### src/rtl/pc_sequencer.sv
// pc_sequencer: fetch-address sequencer with stall, pending redirect and misaligned-target trap.
// Optional macro PC_TRACE_EN adds the 32-bit trace_count output (RUN cycles without stall).
module pc_sequencer #(
  parameter logic [63:0] RESET_PC    = 64'h0,
  parameter logic [63:0] TRAP_VECTOR = 64'h100
) (
  input  logic        clk,
  input  logic        rst,
  input  logic        stall,
  input  logic        branch_taken,
  input  logic [63:0] branch_target,
  output logic [63:0] PCOut,
  output logic        pc_valid,
  output logic        trap
`ifdef PC_TRACE_EN
  ,
  output logic [31:0] trace_count
`endif
);
  typedef enum logic [1:0] {BOOT, RUN, TRAP} state_t;
  state_t      r_state, w_next;
  logic [63:0] r_pc, r_pend_t, w_target;
  logic        r_pend_v, w_go, w_redirect, w_misaligned;
  assign w_go         = r_state == RUN && !stall;
  assign w_target     = branch_taken ? branch_target : r_pend_t;
  assign w_redirect   = w_go && (branch_taken || r_pend_v);
  assign w_misaligned = w_redirect && |w_target[1:0];
  assign PCOut        = r_pc;
  // State register; reset returns to BOOT at once, without waiting for a clock.
  always_ff @(posedge clk or negedge rst)
    if (!rst) r_state <= BOOT;
    else      r_state <= w_next;
  // BOOT and TRAP last one cycle; RUN leaves only on a misaligned redirect.
  always_comb w_next = (r_state == RUN && w_misaligned) ? TRAP : RUN;
  // Moore outputs: fetch is valid only in RUN, trap marks the single TRAP cycle.
  always_comb begin
    pc_valid = r_state == RUN;
    trap     = r_state == TRAP;
  end
  // PC update: leaving BOOT/TRAP steps past the held address; RUN redirects or increments.
  always_ff @(posedge clk or negedge rst)
    if (!rst)                r_pc <= RESET_PC;
    else if (r_state != RUN) r_pc <= r_pc + 64'd4;
    else if (w_misaligned)   r_pc <= TRAP_VECTOR;
    else if (w_redirect)     r_pc <= w_target;
    else if (!stall)         r_pc <= r_pc + 64'd4;
  // Redirects that arrive under stall are parked here; the newest wins, any unstalled RUN cycle consumes it.
  always_ff @(posedge clk or negedge rst)
    if (!rst) begin
      r_pend_v <= 1'b0;
      r_pend_t <= '0;
    end else if (r_state == RUN) begin
      if (stall && branch_taken) begin
        r_pend_v <= 1'b1;
        r_pend_t <= branch_target;
      end else if (!stall) r_pend_v <= 1'b0;
    end
`ifdef PC_TRACE_EN
  logic [31:0] r_trace;
  // Count every RUN cycle that is not stalled; wraps naturally at 2^32.
  always_ff @(posedge clk or negedge rst)
    if (!rst)      r_trace <= '0;
    else if (w_go) r_trace <= r_trace + 32'd1;
  assign trace_count = r_trace;
`endif
endmodule

### config.mk
export PLATFORM = asap7
export DESIGN_NAME = pc_sequencer
export DESIGN_NICKNAME = d
export VERILOG_FILES = /design/src/rtl/pc_sequencer.sv
export SDC_FILE = /design/constraint.sdc
export NUM_CORES = 1
export LEC_CHECK = 0
export BUFFER_PORTS_ARGS = -buffer_cell BUFx2_ASAP7_75t_R
export CORE_MARGIN = 3
export CORE_UTILIZATION = 50
export CORNER = WC
export CTS_BUF_LIST = BUFx2_ASAP7_75t_R BUFx4_ASAP7_75t_R BUFx8_ASAP7_75t_R
export DETAILED_ROUTE_END_ITERATION = 7
export HOLD_SLACK_MARGIN = 10.0
export PLACE_DENSITY = 0.69
export SLEW_MARGIN = 20
export SYNTH_ARGS = -nofsm -noshare
export SYNTH_HDL_FRONTEND = slang
export SYNTH_SLANG_ARGS = --single-unit
### constraint.sdc
# times in ps, capacitances in fF
create_clock -name clk -period 640 [get_ports clk]
set_input_delay 96 -clock clk [delete_from_list [all_inputs] [get_ports clk]]
set_output_delay 96 -clock clk [all_outputs]
set_load 1 [all_outputs]
==> results of run 1 <==
==> per-layer routing <==
layer,track usage (%),part of all wire [%]
M6,0,0
M3,14.5,43
M7,0,0
M5,2.47,3.4
M4,4.71,17
M2,21.0,37
==> state kept, by name, indices dropped and copies added (netlist names) <==
| register | flops |
|---|---|
| PCOut | 62 |
| r_pend_t | 64 |
| r_pend_v | 1 |
| r_state | 2 |
==> where the power goes <==
part / internal (W) / total (W) / switching, W
sequential: 0.000276 / 0.000355 / 0.0000787
combinational: 0.000187 / 0.000371 / 0.000183
clock: 0.0000833 / 0.000167 / 0.0000835
==> kinds of logic (layout without fill, tap and decap cells) <==
kind of cell	Yosys count	count (layout)	share of synthesized area (%)
AOI/OAI and AO/OA	294	294	26.0
xor gates and xnor gates	5	5	0.695
buffers and inverters	146	329	7.30
DFF	129	129	41.7
other	2	131	0.0745
and+or+nand+nor	308	308	24.2
==> cell usage after synthesis (11+ instances only) <==
cell type and number:
AO21x1 148, DFFASRHQNx1 129, NOR2x1 120, BUFx2 73
INVx1 71, OR3x1 45, OR4x1 43, OA21x2 36
AO32x1 31, NAND2x1 30, OAI21x1 30, AND2x2 17
AND3x1 14, OR2x2 14, OR5x1 13, AO22x1 12
OA211x2 11
==> area by class of cell <==
type                    instances  area (µm²)
well taps                     110        3.21
multi-input cells             607        59.8
repair buffers                225        17.4
fillers                      1301        84.1
clock buffers                  19        3.15
clock inverters                13        1.49
inverters                      72        3.16
flip-flops and latches        129        48.9
tie cells                     131        5.73
==> cell usage in the layout (no fill, tap or decap), types with 4 or more instances in the layout <==
master       instances
AND2x2              17
OA211x2             11
AO221x1              9
OAI22x1              6
BUFx3                4
OR4x1               43
AOI211x1             4
NOR2x1             120
INVx5                4
OAI21x1             30
OR3x1               45
NAND2x1             30
OR2x2               14
AO22x1              12
AO32x1              31
DFFASRHQNx1        129
XNOR2x2              4
AO21x1             148
OA21x2              36
BUFx8               17
AO222x2              4
INVx1               71
BUFx5                5
BUFx2              212
OR4x2                4
TIEHIx1            129
OR5x1               13
AND3x1              14
==> worst reg2reg max path, stage by stage, from the launching register on <==
cell         delay, ps
DFFASRHQNx1        116
OR4x2               92
OR5x1               97
OR5x1               92
OR5x1               94
XNOR2x1             40
AO222x2             64
==> how the worst min path moves through the flow <==
stage	to	cells after the start	slack, ps
3_5_place_dp	PCOut[14]	1	102
5_1_grt	r_pend_t[30]	2	12
4_1_cts	r_pend_t[43]	2	10
6_report	r_pend_t[37]	2	20
3_3_place_gp	PCOut[14]	1	97
2_1_floorplan	PCOut[10]	0	68
==> stage by stage <==
step / util, % / total power [W]
after floorplan: - / 0.000621
after global placement: 58.6 / 0.000720
after detailed placement: 58.6 / 0.000723
after CTS: 62.2 / 0.000892
after global routing: 63.0 / 0.000927
final: 63.0 / 0.000893
==> results_dict.tcl, run 1 <==
set metrics [dict create \
    period_minus_slack_ps 604 \
    routedWlPerCell_um 2.58 \
    syn-cell-area_um2 117 \
    max_freq_mhz 1660 \
    grt.total_usage_pct 8.61 \
    routed_via_density 7.57 \
    cp_slowest_cell "DFFASRHQNx1" \
    critPathArrivalTime_ps 709 \
    io_buffer_count 131 \
    post-cts-setup-buffer-count 0 \
    numCtsBuffers 17 \
    cp-start-kind "flop" \
    firstDrtPassIters 5 \
    yosys_warnings 1 \
    hold_path.class "in2reg" \
    synth_area_leaders "DFFASRHQNx1 42%, AO21x1 11%, NOR2x1 8.9%" \
    vdd_drop_max_mv 2.12 \
    grt_pass1_vias 8395 \
    dieArea_um2 455 \
    timing.rr.start "PCOut[35]" \
    grt_start_max_net_pins 96 \
    drt_iter0_drc 411 \
    ff2ff_path_depth 6 \
    path_max_fanout 5 \
    pre_cts_slack_ps 50.6 \
    ys_seq_area_share_pct 41.7 \
    finalSetupTns_ps 0 \
    crit_required_ps 746 \
    fin_ws_ps 36.2 \
    synth_cell_types 34 \
    start_util_pct 51.7 \
    grt_pass1_wl_um 4960 \
    rsz0062_at_grt "false" \
    core_area_um2 227 \
    clock_latency_ps 117 \
    cp_num_buf_inv 0 \
    hold_viol_final 0 \
    cp_common_cell "OR5x1" \
    gp_congestion 0.604 \
    cts_tree "built" \
    drv_cap 0 \
    path_depth 6 \
    path_class "reg2reg" \
    dr_wl_m3_um 1450 \
    reg2reg_to "PCOut[53]" \
    syn_inst 884 \
    clock_skew_ps 8.41 \
    endpoint_kind "flop" \
    cts_sinks 129 \
    maxSlewHeadroom_pct 15.6 \
    clock_path_buffers 2 \
    synth-main-ff-cell "DFFASRHQNx1" \
    vias 9891 \
    wl_m4_um 572 \
    clock-root-buffer "BUFx4" \
    avgSynthCellArea_um2 0.133 \
    finalMaxSlewViolations 0 \
    async_flop_share_pct 100 \
    wl_m2_um 1240 \
    diodes 0 \
    reg2reg_slack_ps 36 \
    placed_cell_area_um2 133 \
    fin_crit_sh_pct 94.3 \
    rows 55 \
    hpwl_um 2510 \
    holdCritStartpoint "branch_target[37]" \
    path_cells "OR4x2, OR5x1, OR5x1, OR5x1, XNOR2x1, AO222x2" \
    critPathMaxStageDelay_ps 116 \
    cp_top_family "simple AND/OR/NAND/NOR gates" \
    status "finished, final reports clean" \
    routed_wl_um 3380 \
    grt_overflow 0 \
    clk_pin_slew_worst_paths_ps 27 \
    remaining_drc_errors 0 \
    cellPowerDensity_nw_per_um2 6250 \
    stdcell_count 1306 \
    cts.htree.levels 4 \
    yosysTopAreaCellShare_pct 41.7 \
    critPathCapture "PCOut[53]" \
    hold_buffers 48 \
    die_x_um 21.3 \
    crit_start "PCOut[35]" \
    area.growth.synth_to_final_pct 21.7 \
    tightest_slew_ps 270 \
    ios 134 \
    fin_nets 1251 \
    stdcell_area_um2 143 \
    antenna_left 0 \
    die_h_um 21.3 \
    yosys.area.top_type "DFFASRHQNx1" \
    hold_slack_ps 19.6 \
    ys_seq_elements 129 \
    power_leakage_nw 1360 \
    ctsResizeCount 0 \
    drive_above_1_share_pct 29.4 \
    finalSetupViolCount 0 \
    dp.cells 1209 \
]
Power figures use the tool's default switching activity.
==> inputs of run 2 (changes only) <==
Settings changed: CAP_MARGIN set to 0, REMOVE_ABC_BUFFERS set to 1.
==> run 2 against run 1 <==
Net effect: clock skew is essentially flat; sequential power up 1%; global-route usage is 0.28 points lower; via count rose by 1.3%; sequential share of layout area increased by 0.11 points; register-to-register slack better by 6 ps; largest cell class unchanged; highest routed layer unchanged.
==> results_dict.tcl, run 2 (synthesis gave the netlist of run 1 again) <==
set metrics [dict create \
    status "finished, final reports clean" \
    path_max_fanout 8 \
    hold_path.class "in2reg" \
    cp_slowest_cell "DFFASRHQNx1" \
    ios 134 \
    cp_common_cell "OR4x1" \
    endpoint_kind "flop" \
    wl_m4_um 468 \
    top_register "r_pend_t" \
    grt_pass1_vias 8486 \
    gp_congestion 0.568 \
    io_buffer_count 131 \
    die_x_um 21.3 \
    crit_start "PCOut[14]" \
    cts_sinks 129 \
    ff2ff_path_depth 6 \
    switching_power_w 0.000341 \
    finalSetupViolCount 0 \
    rsz0062_at_grt "false" \
    hold_slack_ps 18.4 \
    remaining_drc_errors 0 \
    routedWlPerCell_um 2.49 \
    hpwl_um 2420 \
    grt_pass1_wl_um 4870 \
    diodes 0 \
    firstDrtPassIters 4 \
    drt_iter0_drc 314 \
    max_freq_mhz 1670 \
    power_leakage_nw 1360 \
    area.growth.synth_to_final_pct 21.3 \
    intPower_w 0.000544 \
    cellPowerDensity_nw_per_um2 6220 \
    clock_skew_ps 8.39 \
    die_h_um 21.3 \
    fin_nets 1256 \
    clock_latency_ps 117 \
    combinationalPowerShare_pct 41.4 \
    fin_crit_sh_pct 93.4 \
    core_area_um2 227 \
    final_cell_mix "217 x BUFx2, 148 x AO21x1, 129 x DFFASRHQNx1, 129 x TIEHIx1, 120 x NOR2x1" \
    pwr-share-seq_pct 40.5 \
    grt.total_usage_pct 8.33 \
    drv_cap 0 \
    tightest_slew_ps 237 \
    drive_above_1_share_pct 29.7 \
    holdCritStartpoint "branch_target[0]" \
    grt_overflow 0 \
    vdd_drop_max_mv 2.01 \
    wl_m2_um 1150 \
    nFillCells 1292 \
    whs_path_depth 2 \
    stdcell_area_um2 142 \
    start_util_pct 51.7 \
    power_frac_clock_pct 18.1 \
    maxSlewHeadroom_pct 25.8 \
    clock-root-buffer "BUFx4" \
    hold_viol_final 0 \
    cts_tree "built" \
    cp_top_family "simple AND/OR/NAND/NOR gates" \
    critPathArrivalTime_ps 702 \
    dieArea_um2 455 \
    vias 10024 \
    cts.htree.levels 4 \
    mostFrequentLayoutCell "BUFx2" \
    path_cells "OR4x1, OR4x1, OR4x1, OR5x1, XNOR2x1, AO222x2" \
    path_class "reg2reg" \
    pre_cts_slack_ps 53.9 \
    finalSetupTns_ps 0 \
    switching_share_pct 38.5 \
    cp_num_buf_inv 0 \
    crit_required_ps 744 \
    grt_start_max_net_pins 84 \
    cp-start-kind "flop" \
    numCtsBuffers 17 \
    critPathMaxStageDelay_ps 115 \
    routed_wl_um 3260 \
    clk_pin_slew_worst_paths_ps 25 \
    ctsResizeCount 0 \
    routed_via_density 7.65 \
    clock_path_buffers 2 \
    rows 55 \
    finalMaxSlewViolations 0 \
    fin_ws_ps 42.5 \
    antenna_left 0 \
    timing.rr.start "PCOut[14]" \
    placed_cell_area_um2 134 \
    dr_wl_m3_um 1520 \
    period_minus_slack_ps 598 \
    largest_reg_flops 64 \
    path_depth 6 \
]
==> run 2: changes by cell type in the layout (fill, tap and decap cells not counted), sizes merged <==
| cell | before | now |
|---|---|---|
| BUF | 244 | 249 |
| CKINVDC | 1 | 0 |
| INV | 84 | 85 |
==> run 2: worst paths after layout <==
check	end	slack, ps
worst max-delay path	PCOut[53]	42
worst min-delay path	r_pend_t[0]	18
worst max register to register	PCOut[53]	42
worst min register to register	PCOut[14]	100
max in group asynchronous	PCOut[30]	420
min in group asynchronous	r_pend_t[52]	28
==> run 2: metal layers <==
| metal | track usage (%) | up-vias | share of wire [%] |
|---|---|---|---|
| M4 | 3.95 | 105 | 14 |
| M5 | 2.35 | 0 | 3.8 |
| M2 | 18.6 | 5518 | 35 |
| M1 | - | 3619 | - |
| M3 | 15.9 | 782 | 47 |
| M7 | 0 | - | 0 |
| M6 | 0 | 0 | 0 |
==> run 2: cell type report <==
class,instances,area [µm²],area share [%]
clock buffers,19,3.15,2.21
inverters,72,3.16,2.22
clock inverters,13,1.06,0.747
repair buffers,230,17.4,12.2
flip-flops and latches,129,48.9,34.3
tie cells,131,5.73,4.02
well taps,110,3.21,2.25
multi-input cells,607,59.8,42.0
==> run 2: repair_timing <==
action	4_1_cts	5_1_grt
setup buffers	0	0
hold buffers	34	30
hold endpoints to repair	37	30
==> run 2: metrics by stage <==
step           power [W]  instances  utilization, %
2_1_floorplan   0.000604        939               -
3_3_place_gp    0.000721       1215            58.9
3_5_place_dp    0.000723       1215            58.9
4_1_cts         0.000885       1281            61.8
5_1_grt         0.000919       1311            62.8
6_report        0.000886       1311            62.8
==> run 2: power by group through the flow <==
stage | Combinational (W) | Clock [W] | Sequential, W
final | 0.000367 | 0.000160 | 0.000359
after CTS | 0.000367 | 0.000161 | 0.000357
after floorplan | 0.000251 | 0 | 0.000352
after global routing | 0.000388 | 0.000167 | 0.000364
after detailed placement | 0.000363 | 0 | 0.000360
after global placement | 0.000361 | 0 | 0.000360
==> inputs of run 3 (changes only) <==
Settings changed: HOLD_SLACK_MARGIN 10.0 to 12.0.
Clock period 640 ps to 750 ps, I/O delays scaled along.
==> run 3 against run 2 <==
Net effect: sequential power is 13% lower; non-clock buffer count fell by 71; wire length fell by 1.6%; cell count down 5.5%; critical endpoint is now PCOut[59]; largest cell class unchanged.
==> results_dict.tcl, run 3 (synthesis gave the netlist of run 1 again) <==
set metrics [dict create \
    grt_pass1_wl_um 4800 \
    holdCritStartpoint "branch_target[53]" \
    cts_tree "built" \
    numCtsBuffers 17 \
    antenna_left 0 \
    routed_wl_um 3210 \
    mostFrequentLayoutCell "AO21x1" \
    start_util_pct 51.7 \
    remaining_drc_errors 0 \
    routedWlPerCell_um 2.59 \
    cp-start-kind "flop" \
    cts.htree.levels 4 \
    grt_pass1_vias 8394 \
    hold_viol_final 0 \
    largest_reg_flops 64 \
    rsz0062_at_grt "false" \
    hold_path.class "in2reg" \
    firstDrtPassIters 4 \
    grt.total_usage_pct 8.22 \
    maxSlewHeadroom_pct 29.1 \
    grt_start_max_net_pins 82 \
    status "finished, final reports clean" \
    path_max_fanout 10 \
    gp_congestion 0.569 \
    finalMaxSlewViolations 0 \
    highest_layer "M5" \
    hold_buffers 0 \
    ff2ff_path_depth 6 \
    nFillCells 1328 \
    endpoint_kind "flop" \
    wl_m4_um 443 \
    final_core_util_pct 60.6 \
    cellPowerDensity_nw_per_um2 5400 \
    area.growth.synth_to_final_pct 17.2 \
    clk_pin_slew_worst_paths_ps 26 \
    dieArea_um2 455 \
    period_minus_slack_ps 618 \
    finalSetupViolCount 0 \
    hpwl_um 2420 \
    clock_latency_ps 116 \
    fin_crit_sh_pct 82.5 \
    top_register "r_pend_t" \
    dr_wl_m3_um 1510 \
    hold_end "r_pend_t[53]" \
    path_class "reg2reg" \
    max_freq_mhz 1620 \
    reg2reg_to "PCOut[59]" \
    grt_overflow 0 \
    clock_path_buffers 2 \
    drv_cap 0 \
    ctsResizeCount 0 \
    final_cell_mix "148 x AO21x1, 144 x BUFx2, 129 x DFFASRHQNx1, 129 x TIEHIx1, 120 x NOR2x1" \
    tightest_slew_ps 227 \
    routed_via_density 7.66 \
    critPathArrivalTime_ps 701 \
    drt_iter0_drc 236 \
    post-cts-setup-buffer-count 0 \
    core_area_um2 227 \
    cts_sinks 129 \
    power_leakage_nw 1300 \
    die_h_um 21.3 \
    ios 134 \
    wl_m2_um 1140 \
    die_x_um 21.3 \
    clock_skew_ps 8.73 \
    drive_above_1_share_pct 25.2 \
    rows 55 \
    fin_nets 1185 \
    timing.rr.start "PCOut[5]" \
    finalSetupTns_ps 0 \
    reg2reg_slack_ps 132 \
    vdd_drop_max_mv 1.64 \
    io_buffer_count 131 \
    whs_path_depth 2 \
    diodes 0 \
    vias 9491 \
    crit_required_ps 832 \
    clock-root-buffer "BUFx4" \
]
[run 3: cell count changes in the layout (fill, tap and decap cells not counted), sizes merged]
cell	before	now
BUF	249	180
INV	85	82
[run 3: metal layers]
metal	vias to the layer above	track usage (%)
M2	5206	18.3
M5	0	2.46
M6	0	0
M1	3476	-
M4	96	3.77
M3	713	15.7
M7	-	0
[run 3: worst max path at each step]
stage | cells after the start | to | startpoint
after global placement | 6 | PCOut[59] | PCOut[5]
after floorplan | 5 | r_pend_t[10] | r_state[0]
after detailed placement | 6 | PCOut[59] | PCOut[5]
after global routing | 6 | PCOut[59] | PCOut[2]
final | 6 | PCOut[59] | PCOut[5]
after CTS | 6 | PCOut[59] | PCOut[5]
[run 3: stage by stage]
| step | worst slack [ps] | total power, W | instance area, µm² | cells | hold slack [ps] |
|---|---|---|---|---|---|
| floorplan | -109 | 0.000515 | 118 | 939 | 84.3 |
| global placement | 153 | 0.000610 | 133 | 1204 | 98.1 |
| detailed placement | 148 | 0.000613 | 133 | 1204 | 99.7 |
| CTS | 140 | 0.000745 | 137 | 1235 | 23.0 |
| global route | 123 | 0.000772 | 138 | 1239 | 17.7 |
| finish | 132 | 0.000743 | 138 | 1239 | 26.7 |
[run 3: where the power goes]
part | leakage, nW | internal [W] | total (W) | switching, W
Sequential | 287 | 0.000236 | 0.000312 | 0.0000755
Clock | 71.9 | 0.0000691 | 0.000132 | 0.0000632
Combinational | 939 | 0.000153 | 0.000299 | 0.000144
[run 3: critical path, cell delays in order, from the launching register on]
cell	delay [ps]
DFFASRHQNx1	105
OR5x1	114
OR5x1	112
OR3x1	104
OR4x1	80
OAI21x1	22
AO22x1	41
[run 3: area by class of cell]
cell class                      instances  area [µm²]  share of cell area, %
Clock buffer                           21        3.30                   2.40
Clock inverter                         10       0.758                  0.551
Inverter                               72        3.16                   2.30
Multi-Input combinational cell        607        59.8                   43.5
Sequential cell                       129        48.9                   35.5
Tap cell                              110        3.21                   2.33
Tie cell                              131        5.73                   4.17
Timing Repair Buffer                  159        12.7                   9.21
